[src/rtl/msau_serial_cnu_pkg.sv]
// Shared types and arithmetic helpers for the serial check-node unit.
// NMS_SCALE_EN selects normalised (x0.75) instead of offset min-sum in apply_norm.
package ldpc_cnu_pkg;

  localparam int W_DEF       = 5;
  localparam int DEG_MAX_DEF = 20;
  localparam int OFFSET_DEF  = 1;

  // Helpers work on a wide container; callers sign-extend in and truncate out.
  localparam int MAXW = 16;

  typedef enum logic {
    ACCUM = 1'b0,
    EMIT  = 1'b1
  } cnu_state_e;

  // |x| for a w-bit two's complement value; the most negative code saturates.
  function automatic logic [MAXW-1:0] sat_abs(input logic [MAXW-1:0] x, input int w);
    logic [MAXW-1:0] mag;
    logic [MAXW-1:0] lim;
    lim = MAXW'((32'd1 << (w - 1)) - 32'd1);
    mag = x[MAXW-1] ? (~x + 1'b1) : x;
    if (mag > lim) mag = lim;
    return mag;
  endfunction

  function automatic logic [MAXW-1:0] apply_norm(input logic [MAXW-1:0] m,
                                                 input logic [MAXW-1:0] offset);
`ifdef NMS_SCALE_EN
    return m - (m >> 2) + (offset & '0);
`else
    return (m > offset) ? (m - offset) : '0;
`endif
  endfunction

endpackage

[src/rtl/msau_serial_cnu_min2_tracker.sv]
// Running min1/min2/min1-index/sign-parity registers for one check row.
// Strict '<' comparisons keep the first occurrence of the minimum as owner of min1_idx.
module cnu_min2_tracker #(
  parameter int MW   = 4,
  parameter int IDXW = 5
) (
  input  logic            clk,
  input  logic            rst,
  input  logic            clear,
  input  logic            update,
  input  logic [MW-1:0]   mag,
  input  logic            sgn,
  input  logic [IDXW-1:0] idx,
  output logic [MW-1:0]   min1,
  output logic [MW-1:0]   min2,
  output logic [IDXW-1:0] min1_idx,
  output logic            parity
);

  always_ff @(posedge clk) begin
    if (rst || clear) begin
      min1     <= '1;
      min2     <= '1;
      min1_idx <= '0;
      parity   <= 1'b0;
    end else if (update) begin
      parity <= parity ^ sgn;
      if (mag < min1) begin
        min2     <= min1;
        min1     <= mag;
        min1_idx <= idx;
      end else if (mag < min2) begin
        min2 <= mag;
      end
    end
  end

endmodule

[src/rtl/msau_serial_cnu.sv]
// Streaming min-sum check-node unit: accumulates a row of V2C messages, then emits C2V serially.
// Build option: NMS_SCALE_EN (normalised min-sum, scale 0.75) replaces the offset correction.
module msau_serial_cnu
  import ldpc_cnu_pkg::*;
#(
  parameter int W       = W_DEF,
  parameter int DEG_MAX = DEG_MAX_DEF,
  parameter int OFFSET  = OFFSET_DEF,
  parameter int IDXW    = $clog2(DEG_MAX)
) (
  input  logic            clk,
  input  logic            rst,
  input  logic            in_valid,
  output logic            in_ready,
  input  logic [W-1:0]    in_data,
  input  logic            in_last,
  output logic            out_valid,
  input  logic            out_ready,
  output logic [W-1:0]    out_data,
  output logic [IDXW-1:0] out_idx,
  output logic            out_last,
  output logic [IDXW-1:0] min1_idx,
  output cnu_state_e      state_dbg
);

  localparam int MW = W - 1;

  // Handshakes: a beat transfers on a rising edge where valid && ready are both high;
  // a source keeps valid and data stable until that edge, and ready never depends on valid.

  cnu_state_e       state;
  logic [IDXW-1:0]  count;
  logic [IDXW-1:0]  k;
  logic [IDXW-1:0]  last_idx;
  logic [DEG_MAX-1:0] sign_q;

  logic             in_fire;
  logic             out_fire;
  logic             last_beat;
  logic             row_done;
  logic [MW-1:0]    in_mag;
  logic [MW-1:0]    min1;
  logic [MW-1:0]    min2;
  logic             parity;
  logic [MW-1:0]    m1;
  logic [MW-1:0]    m2;
  logic [MW-1:0]    sel_mag;
  logic [W-1:0]     mag_ext;
  logic             sgn;

  assign in_ready  = (state == ACCUM);
  assign out_valid = (state == EMIT);
  assign state_dbg = state;

  assign in_fire   = in_valid & in_ready;
  assign out_fire  = out_valid & out_ready;
  assign last_beat = in_last | (count == IDXW'(DEG_MAX - 1));
  assign row_done  = out_fire & out_last;

  assign in_mag = MW'(sat_abs(MAXW'($signed(in_data)), W));

  cnu_min2_tracker #(
    .MW   (MW),
    .IDXW (IDXW)
  ) u_tracker (
    .clk      (clk),
    .rst      (rst),
    .clear    (row_done),
    .update   (in_fire),
    .mag      (in_mag),
    .sgn      (in_data[W-1]),
    .idx      (count),
    .min1     (min1),
    .min2     (min2),
    .min1_idx (min1_idx),
    .parity   (parity)
  );

  // Corrected magnitudes stay below 2^(W-1), so the narrowing cast cannot wrap.
  assign m1 = MW'(apply_norm(MAXW'(min1), MAXW'(OFFSET)));
  assign m2 = MW'(apply_norm(MAXW'(min2), MAXW'(OFFSET)));

  assign sel_mag  = (k == min1_idx) ? m2 : m1;
  assign sgn      = parity ^ sign_q[k];
  assign mag_ext  = {1'b0, sel_mag};
  assign out_data = out_valid ? (sgn ? (~mag_ext + 1'b1) : mag_ext) : '0;
  assign out_idx  = k;
  assign out_last = out_valid && (k == last_idx);

  always_ff @(posedge clk) begin
    if (rst) begin
      state    <= ACCUM;
      count    <= '0;
      k        <= '0;
      last_idx <= '0;
      sign_q   <= '0;
    end else begin
      case (state)
        ACCUM: begin
          if (in_fire) begin
            sign_q[count] <= in_data[W-1];
            if (last_beat) begin
              last_idx <= count;
              k        <= '0;
              count    <= '0;
              state    <= EMIT;
            end else begin
              count <= count + 1'b1;
            end
          end
        end
        EMIT: begin
          if (out_ready) begin
            if (k == last_idx) begin
              k      <= '0;
              sign_q <= '0;
              state  <= ACCUM;
            end else begin
              k <= k + 1'b1;
            end
          end
        end
        default: state <= ACCUM;
      endcase
    end
  end

endmodule

[config.mk]
export PLATFORM = ihp-sg13g2
export DESIGN_NAME = msau_serial_cnu
export DESIGN_NICKNAME = d
export VERILOG_FILES = /design/src/rtl/msau_serial_cnu_pkg.sv /design/src/rtl/msau_serial_cnu_min2_tracker.sv /design/src/rtl/msau_serial_cnu.sv
export SDC_FILE = /design/constraint.sdc
export NUM_CORES = 1
export LEC_CHECK = 0
export ABC_CLOCK_PERIOD_IN_PS = 2300
export BUFFER_PORTS_ARGS = -buffer_cell sg13g2_buf_2
export CORE_ASPECT_RATIO = 1.5
export CORE_MARGIN = 35
export CORE_UTILIZATION = 45
export DETAILED_ROUTE_END_ITERATION = 10
export HOLD_SLACK_MARGIN = 0.02
export PLACE_DENSITY = 0.69
export SETUP_SLACK_MARGIN = 0.2
export SYNTH_ARGS = -nofsm -noshare
export SYNTH_HDL_FRONTEND = slang
export SYNTH_HIERARCHICAL = 1
export SYNTH_SLANG_ARGS = --single-unit
export TNS_END_PERCENT = 50
[constraint.sdc]
create_clock -name clk -period 2.3 [get_ports clk]
set_input_delay 0.69 -clock clk [delete_from_list [all_inputs] [get_ports clk]]
set_output_delay 0.69 -clock clk [all_outputs]
set_load 0.05 [all_outputs]
# ---- Word-level counts from Yosys, hierarchy flattened
# Cells that the tools add are included.
dict set report op_classes {
  addsub 6
  n_lt_le_gt_ge 8
  eq_ne 7
  n_mux 29
  n_bitwise 9
  n_reduce_logical 10
}
# cell n
set ops {}
lappend ops {{20-bit 2-to-1 mux} 3}
lappend ops {{20-bit case mux with 2 select lines} 1}
lappend ops {{5-bit 2-to-1 mux} 7}
lappend ops {{4-bit 2-to-1 mux} 6}
lappend ops {{20-bit bitwise mux} 1}
lappend ops {{16-bit by 1-bit adder with 16-bit output (second input constant)} 1}
lappend ops {{16-bit by 4-bit greater-than comparator with 1-bit output (second input constant)} 1}
lappend ops {{16-bit 2-to-1 mux} 1}
lappend ops {{16-bit NOT} 1}
lappend ops {{5-bit by 1-bit adder with 5-bit output (second input constant)} 3}
lappend ops {{5-bit by 6-bit less-than comparator with 1-bit output (second input constant)} 2}
lappend ops {{5-bit == test} 2}
lappend ops {{5-bit case mux with 2 select lines} 1}
lappend ops {{3-bit AND reduction} 3}
lappend ops {{4-bit by 1-bit greater-than comparator with 1-bit output (second input constant)} 2}
lappend ops {{4-bit less-than comparator} 2}
lappend ops {{4-bit by 1-bit subtractor with 4-bit output (second input constant)} 2}
lappend ops {{1-bit 2-to-1 mux} 6}
lappend ops {{2-bit by 1-bit inequality test with 1-bit output (second input constant)} 3}
lappend ops {{2-bit AND reduction} 3}
lappend ops {{1-bit binary-select mux with 5-bit select} 1}
lappend ops {{1-bit demux with 5-bit select} 1}
lappend ops {{5-bit == test (second input constant)} 1}
lappend ops {{5-bit by 1-bit greater-or-equal comparator with 1-bit output (second input constant)} 1}
lappend ops {{other kinds (10)} 14}
dict set report totals {
  regBits 50
  inputBits 10
  wordCells 78
}

# ---- Longest topological paths before layout
# Gate-level depths: netlist of the first run.
dict set report depth {
  depth_word 8
  ltp_mapped 9
  depth_no_buf 8
}

# ---- Cells and area by module
# The synthesis of the first run kept the hierarchy.
# mod instances cells_per_inst area_each_um2
set modules_own_cells {}
lappend modules_own_cells {msau_serial_cnu 1 316 4633.9}
lappend modules_own_cells {cnu_min2_tracker 1 99 1487.7}

# ---- Worst setup path after synthesis of the first run
# OpenSTA, ideal clock, no wires.
dict set report synth_path {
  path_kind {flip-flop to output port}
  startpoint {reg k[0], in the netlist out_idx[0]}
  endpoint {out out_data[4]}
  arrival_ps 1664
  setup_slack_ps -54
  stages_incl_launch_ff 9
  path_buffers 2
  path_cell_list {dfrbpq_1 > buf_16 > xor2_1 > nor3_1 > nand3_1 > buf_4 > mux2_2 > and2_1 > a221oi_1}
}
dict set report synth_via {
  elab_chain_len 6
  word_cells_on_any_way 9
}
# element line_no
set synth_lines {}
lappend synth_lines {{from (decl)} msau_serial_cnu.sv:33} ;# logic [IDXW-1:0] k;
lappend synth_lines {{from (signal assigned)} msau_serial_cnu.sv:119} ;# k <= k + 1'b1;
lappend synth_lines {{5-bit == test} msau_serial_cnu.sv:83} ;# assign sel_mag = (k == min1_idx) ? m2 : m1;
lappend synth_lines {{4-bit 2-to-1 mux} msau_serial_cnu.sv:83}
lappend synth_lines {{4-bit NOT with 5-bit output} msau_serial_cnu.sv:86} ;# assign out_data = out_valid ? (sgn ? (~mag_ext + 1'b1) : mag_ext) : '0;
lappend synth_lines {{5-bit by 1-bit adder with 5-bit output} msau_serial_cnu.sv:86}
lappend synth_lines {{5-bit 2-to-1 mux * (2 in a row)} msau_serial_cnu.sv:86}
lappend synth_lines {{to (decl)} msau_serial_cnu.sv:19} ;# output logic [W-1:0] out_data,
# Mark *: on every way between the ends. The rest lies on a longest branch, timed or not. The select of a mux whose other input is x is not followed.

# ---- Final worst setup path of the first run
dict set report layout_path {
  startpoint {reg k[0], in the netlist out_idx[0]}
  endpoint {out out_data[2]}
}
# The elaborated chain is that of the path after synthesis.

==> metrics.md, run 1 <==
| Metric | Value |
|---|---|
| Switching fraction of total power | 0.1980 |
| Pwr Density | 275.7 nW/µm² |
| Final Non-Filler Cells | 520 |
| Clock skew | 3.518 ps |
| Dpl cells | 499 |
| DP HPWL | 9.807 mm |
| Routed Antenna Nets | 0 |
| Grt ovf | 0 |
| Fill cells | 809 |
| WL Metal2 | 7.789 mm |
| Initial antenna violation count | 0 |
| Switch Pwr | 0.0003849 W |
| Register area | 2457 µm² |
| Yosys reg bits | 50 |
| N_diodes | 0 |
| Wire per inst | 24.19 µm |
| Syn Area/Cell | 14.75 µm² |
| Sequential Power Share | 0.616 |
| Vias in the first global route | 3069 |
| Worst-Margin Slew | 566.1 ps |
| Static leakage power | 411.9 nW |
| 1st-pass router iterations | 4 |
| Largest net degree at the start of global routing | 9 |
| Deepest clock path buffer count | 2 |
| Final worst path period share | 0.9645 |
| Ys flop type | dfrbpq_1 |
| Syn-to-layout area delta | 15.15% |
| DRT iter0 DRCs | 259 |
| Cells after Synth | 415 |
| Status | complete, no violations |
| Final #Nets | 526 |
| Skew-Pair Late Insertion Delay | 180 ps |
| Post-layout util | 0.5303 |
| DR vias/cell | 6.021 |
| Root Buffer | buf_8 |
| H-tree Lvls | 3 |
| Worst VDD drop | 3189 µV |
| Synth Cell Area | 6122 µm² |
| Arr. time, crit path | 1530 ps |
| Clock Pin Slew Worst Setup and Hold Paths | 30 ps |
| Setup crit start kind | flip-flop |
| Max-fanout violation count | 0 |
| CTS Sinks | 50 |
| Max Fclk | 0.4508 GHz |
| Fraction of final layout cells sized beyond drive strength 1 | 0.1192 |
| WS Path Type | flip-flop to output pin |
| GPL Wtd Cong | 0.4818 |
| Comb power frac | 0.115 |
| Tapcells | 0 |
| Starting Density | 0.4606 |
| Total GRT Usage | 0.04967 |
| Row cnt | 37 |
| Final slew viol count | 0 |
| HP Class | flip-flop to flip-flop |
| Design internal power | 0.001558 W |
| Worst slew margin | 0.7742 |
| Metal4 Wirelength | 420 µm |
| Final setup fails | 0 |
| CTS tree | built |
| First-pass GRT wire length | 19.78 mm |
| Die X-Extent | 165.2 µm |
| WL Metal3 | 4.368 mm |
| Sequential-to-total area share from yosys stat | 0.4001 |
| Die area | 35170 µm² |
| Worst-path fanout max | 4 |
| Final hold violation count | 0 |
| I/O pins | 29 |
| Die H | 212.9 µm |
| Port bufs | 28 |
| Min cycle time layout | 2218 ps |
| Area of the multi-input gates | 3271 µm² |
| CTS Buf Count | 9 |
| Max_cap viols | 0 |
| Final WL | 12.58 mm |
| RSZ-0062 raised after global routing | true |
| YS warnings | 4 |
| Clock power share | 0.270 |
| DRC | 0 |
| R2R Setup Slk | 650 ps |
| Required time worst endpoint | 1610 ps |
| Setup crit end kind | output pin |
| Core area | 13290 µm² |
| Vias | 3131 |
| Library cells used by synthesis | 39 |
[logic make-up (layout without fill, tap and decap cells)]
group	count (synthesis)	count (layout)	synth area share
compound gates	132	132	0.2054
xor+xnor	14	14	0.03320
simple gates	157	157	0.2214
mux	18	18	0.07113
other cells	2	50	0.002371
buf+inv	42	99	0.06639
flops	50	50	0.4001
[metrics by stage]
step	cell area, µm²	hold WS [ps]	setup slack (ps)	total power, W	TNS [ps]
floorplan	6477	280.2	100.3	0.001364	0
global placement	6657	289.1	138.3	0.001416	0
detailed placement	6657	296.0	45.76	0.001421	0
CTS	6998	304.3	50.56	0.001947	0
global route	7049	319.6	-54.83	0.002014	-183.0
finish	7049	303.2	81.70	0.001943	0
[Yosys cell counts, types with 2 or more instances]
| master | count | area (µm²) |
|---|---|---|
| a21o_1 | 5 | 63.50 |
| a21oi_1 | 65 | 589.7 |
| a221oi_1 | 5 | 72.58 |
| a22oi_1 | 5 | 54.24 |
| and2_1 | 8 | 72.58 |
| and3_1 | 4 | 50.80 |
| buf_1 | 12 | 87.09 |
| buf_4 | 5 | 72.58 |
| buf_8 | 3 | 70.76 |
| dfrbpq_1 | 50 | 2449 |
| inv_1 | 17 | 92.53 |
| inv_2 | 2 | 14.52 |
| mux2_1 | 8 | 145.2 |
| mux2_2 | 5 | 99.79 |
| mux4_1 | 5 | 190.5 |
| nand2_1 | 44 | 319.3 |
| nand2b_1 | 8 | 72.58 |
| nand3_1 | 15 | 136.1 |
| nand3b_1 | 3 | 38.10 |
| nor2_1 | 33 | 239.5 |
| nor2b_1 | 13 | 117.9 |
| nor3_1 | 14 | 127.0 |
| nor4_1 | 2 | 21.77 |
| o21ai_1 | 51 | 462.7 |
| or2_1 | 5 | 45.36 |
| or3_1 | 2 | 25.40 |
| tiehi | 2 | 14.52 |
| xnor2_1 | 10 | 145.2 |
| xor2_1 | 4 | 58.06 |
[placed cells by master, fill, tap and decap left out, drive strengths merged]
cell type and count:
a21o 5, a21oi 66, a221oi 5, a22oi 5
and2 8, and3 4, buf 74, dfrbpq 50
inv 25, mux2 13, mux4 5, nand2 45
nand2b 8, nand3 15, nand3b 3, nor2 33
nor2b 13, nor3 15, nor4 3, o21ai 51
or2 6, or3 3, or4 1, tiehi 50
xnor2 10, xor2 4
[layer usage]
layer,share of wire,track usage,up-vias
Metal1,-,-,1645
Metal2,0.62,0.1412,1408
Metal3,0.35,0.06461,78
Metal4,0.033,0.0005048,0
Metal5,0,0,-
[state kept, by name (all words and copies together), names as in the netlist]
| name | flops |
|---|---|
| u_tracker/parity | 1 |
| out_idx | 5 |
| sign_q | 20 |
| u_tracker/min1 | 4 |
| count | 5 |
| u_tracker/min1_idx | 5 |
| out_valid | 1 |
| u_tracker/min2 | 4 |
| last_idx | 5 |
[worst paths after layout]
path	from	to	cells past startpoint
worst min register to register	sign_q[17]	sign_q[17]	2
worst max register to register	u_tracker/min1[0]	u_tracker/min2[1]	6
worst min-delay path	sign_q[17]	sign_q[17]	2
worst max-delay path	out_idx[0]	out_data[2]	9
[worst max-delay path: stages, from the launching register on]
cell      delay [ps]
dfrbpq_2         190
buf_2            100
buf_8             80
mux4_1           190
nand2b_1          60
and3_1           110
or3_2            210
a21oi_1          110
mux2_1           180
buf_4            110
[cell type report]
type / count / area share
inverters: 19 / 0.01596
tie cells: 50 / 0.05148
repair buffers: 65 / 0.08520
clock buffers: 9 / 0.03012
clock inverters: 6 / 0.004633
multi-input cells: 321 / 0.4641
flip-flops and latches: 50 / 0.3485
[what timing repair did]
| action | in CTS | in global routing |
|---|---|---|
| hold buffers | 0 | 0 |
| pin swaps | 4 | 6 |
| setup buffers | 6 | 0 |
| endpoints found under the setup margin | 5 | 8 |
| gates resized for setup | 2 | 9 |
[power groups by stage]
stage	clock network, W	logic [W]	registers, W
final	0.000524	0.000223	0.00120
after global placement	0	0.000209	0.00121
after floorplan	0	0.000155	0.00121
after global routing	0.000569	0.000247	0.00120
after detailed placement	0	0.000213	0.00121
after CTS	0.000534	0.000217	0.00120
Power figures use the tool's default switching activity.
==> run 2, diff against run 1 <==
--- a/config.mk
+++ b/config.mk
@@ -5,7 +5,7 @@
 export SDC_FILE = /design/constraint.sdc
 export NUM_CORES = 1
 export LEC_CHECK = 0
-export ABC_CLOCK_PERIOD_IN_PS = 2300
+export ABC_CLOCK_PERIOD_IN_PS = 2350
 export BUFFER_PORTS_ARGS = -buffer_cell sg13g2_buf_2
 export CORE_ASPECT_RATIO = 1.5
 export CORE_MARGIN = 35
==> constraint.sdc (replaced) <==
create_clock -name clk -period 2.35 [get_ports clk]
set_input_delay 0.705 -clock clk [delete_from_list [all_inputs] [get_ports clk]]
set_output_delay 0.705 -clock clk [all_outputs]
set_load 0.05 [all_outputs]
==> run 2 against run 1 <==
Net effect:
- largest cell class unchanged
- sequential cell count is the same
- wire length rose by 1.5%
- non-clock buffer count is the same
- hold slack improved by 4.0 ps
- sequential share of layout area about the same
- total power is 2.2% lower
- critical path depth is 1 lower
- worst setup slack improved by 16 ps
- final area about the same
- die area unchanged
- utilization about the same
==> metrics.md, run 2 (synthesis gave the netlist of run 1 again) <==
| Metric | Value |
|---|---|
| Status | complete, no violations (unchanged) |
| Setup crit end kind | output pin (unchanged) |
| 1st-pass router iterations | 4 (unchanged) |
| R2R Setup Slk | 740 ps (was 650 ps) |
| GPL Wtd Cong | 0.4822 (was 0.4818) |
| Design internal power | 0.001525 W (was 0.001558 W) |
| Grt ovf | 0 (unchanged) |
| CTS tree | built (unchanged) |
| Slowest cell on crit path | dfrbpq_2 (was or3_2) |
| Root Buffer | buf_8 (unchanged) |
| Deepest clock path buffer count | 2 (unchanged) |
| Comb power frac | 0.114 (was 0.115) |
| Vias in the first global route | 2994 (was 3069) |
| Largest Register | sign_q (unchanged) |
| WS Path Type | flip-flop to output pin (unchanged) |
| Worst slew margin | 0.7843 (was 0.7742) |
| Buf+Inv Stages, Crit Path | 2 (was 3) |
| Syn-to-layout area delta | 15.06% (was 15.15%) |
| Design Area, Final | 7044 µm² (was 7049 µm²) |
| Commonest non-fill, non-tap cell in the layout | a21oi_1 (unchanged) |
| Total GRT Usage | 0.04967 (unchanged) |
| RSZ-0062 raised after global routing | true (unchanged) |
| Final worst path period share | 0.9584 |
| Final hold violation count | 0 (unchanged) |
| Sequential Power Share | 0.617 (was 0.616) |
| Clock Pin Slew Worst Setup and Hold Paths | 30 ps (about the same) |
| DR vias/cell | 6.163 (was 6.021) |
| Fill cells | 797 (was 809) |
| Clock power share | 0.269 (was 0.270) |
| Total negative slack | 0 ps (unchanged) |
| Final setup fails | 0 (unchanged) |
| Worst-path fanout max | 4 (unchanged) |
| Max Fclk | 0.4440 GHz |
| Wire per inst | 24.56 µm (was 24.19 µm) |
| Static leakage power | 416.2 nW (was 411.9 nW) |
| DP Area | 6643 µm² (was 6657 µm²) |
| Final Non-Filler Cells | 520 (unchanged) |
| H-tree Lvls | 3 (unchanged) |
| Max_cap viols | 0 (unchanged) |
| I/O pins | 29 (unchanged) |
| Critical-path cell list | buf_2 -> mux4_1 -> mux2_2 -> o21ai_1 -> o21ai_1 -> a22oi_1 -> mux2_1 -> buf_8 (was buf_2 -> buf_8 -> mux4_1 -> nand2b_1 -> and3_1 -> or3_2 -> a21oi_1 -> mux2_1 -> buf_4) |
| Core area | 13290 µm² (unchanged) |
| Most frequent cells in the layout | 65 x a21oi_1, 51 x o21ai_1, 50 x tiehi (was 64 x a21oi_1, 51 x o21ai_1, 50 x tiehi) |
| CP max stage delay | 230 ps (was 210 ps) |
| Switching fraction of total power | 0.1973 (was 0.1980) |
| Port bufs | 28 (unchanged) |
| Die X-Extent | 165.2 µm (unchanged) |
| Tapcells | 0 (unchanged) |
| DRC | 0 (unchanged) |
| # hold bufs at CTS | 0 (unchanged) |
| Row cnt | 37 (unchanged) |
| Starting Density | 0.4606 (unchanged) |
| Max reg flops | 20 (unchanged) |
| Initial antenna violation count | 0 (unchanged) |
| Max-fanout violation count | 0 (unchanged) |
| Worst VDD drop | 5240 µV (was 3189 µV) |
| Required time worst endpoint | 1640 ps (was 1610 ps) |
| Final WL | 12.77 mm (was 12.58 mm) |
| Clock skew | 4.147 ps (was 3.518 ps) |
| Min cycle time layout | 2252 ps |
| DP HPWL | 10.19 mm (was 9.807 mm) |
| Die area | 35170 µm² (unchanged) |
| First-pass GRT wire length | 19.85 mm (was 19.78 mm) |
| Dpl cells | 497 (was 499) |
| Pwr Density | 269.8 nW/µm² (was 275.7 nW/µm²) |
| Final slew viol count | 0 (unchanged) |
| CTS Buf Count | 9 (unchanged) |
| Setup crit start kind | flip-flop (unchanged) |
| Switch Pwr | 0.0003750 W (was 0.0003849 W) |
| Power Total | 0.001900 W (was 0.001943 W) |
| Crit-path leading delay family | multiplexers (was simple AND/OR/NAND/NOR gates) |
| N_diodes | 0 (unchanged) |
| Skew-Pair Late Insertion Delay | 180 ps (about the same) |
| Fraction of final layout cells sized beyond drive strength 1 | 0.1173 (was 0.1192) |
| Final #Nets | 526 (unchanged) |
| Die H | 212.9 µm (unchanged) |
| Arr. time, crit path | 1550 ps (was 1530 ps) |
| Largest net degree at the start of global routing | 9 (unchanged) |
| Routed Antenna Nets | 0 (unchanged) |
| CTS Sinks | 50 (unchanged) |
| Crit-path most repeated cell | o21ai_1 |
| DRT iter0 DRCs | 233 (was 259) |
| HP Class | flip-flop to flip-flop (unchanged) |
| Worst-Margin Slew | 540.8 ps (was 566.1 ps) |
| Vias | 3205 (was 3131) |
run 2: worst min-delay path, cell delays in order, from the launching register on:
cell      delay [ps]
dfrbpq_1         180
o21ai_1           40
a21oi_1           50
run 2: timing repair:
| action | CTS | global route |
|---|---|---|
| setup buffers | 4 | 4 |
| gates resized for setup | 5 | 4 |
| pin swaps | 5 | 4 |
| endpoints found under the setup margin | 5 | 8 |
run 2: layer usage:
layer | up-vias | global-route usage | wire [µm]
Metal1 | 1654 | - | -
Metal2 | 1431 | 0.1470 | 7774
Metal3 | 118 | 0.06035 | 4260
Metal4 | 2 | 0 | 732
Metal5 | - | 0 | 2
run 2: area by class of cell:
| type | instances | area (µm²) | share of cell area |
|---|---|---|---|
| inverter | 19 | 107.1 | 0.01520 |
| multi-input combinational | 321 | 3259 | 0.4626 |
| clock inverter | 6 | 32.66 | 0.004637 |
| clock buffer | 9 | 212.3 | 0.03014 |
| tie | 50 | 362.9 | 0.05152 |
| timing repair buffer | 65 | 613.3 | 0.08707 |
| sequential | 50 | 2457 | 0.3488 |
run 2: path summary, 6_finish.rpt:
path	start	to	cells after the start
worst max-delay path	out_idx[0]	out_data[3]	8
worst min-delay path	sign_q[13]	sign_q[13]	2
worst max register to register	u_tracker/min1[0]	u_tracker/min2[2]	6
worst min register to register	sign_q[13]	sign_q[13]	2
run 2: power by group through the flow:
stage	logic, W	clock network, W	registers [W]
2_1_floorplan	0.000152	0	0.00118
3_3_place_gp	0.000203	0	0.00118
3_5_place_dp	0.000207	0	0.00118
4_1_cts	0.000211	0.000519	0.00117
5_1_grt	0.000237	0.000550	0.00117
6_report	0.000216	0.000512	0.00117
run 2: per-stage QoR:
step,hold slack (ps),setup slack (ps),util
finish,307.1,97.65,0.5299
global route,334.0,15.42,0.5299
CTS,306.6,115.9,0.5244
detailed placement,297.1,53.73,0.4997
global placement,291.2,123.8,0.4997
floorplan,280.2,135.3,-
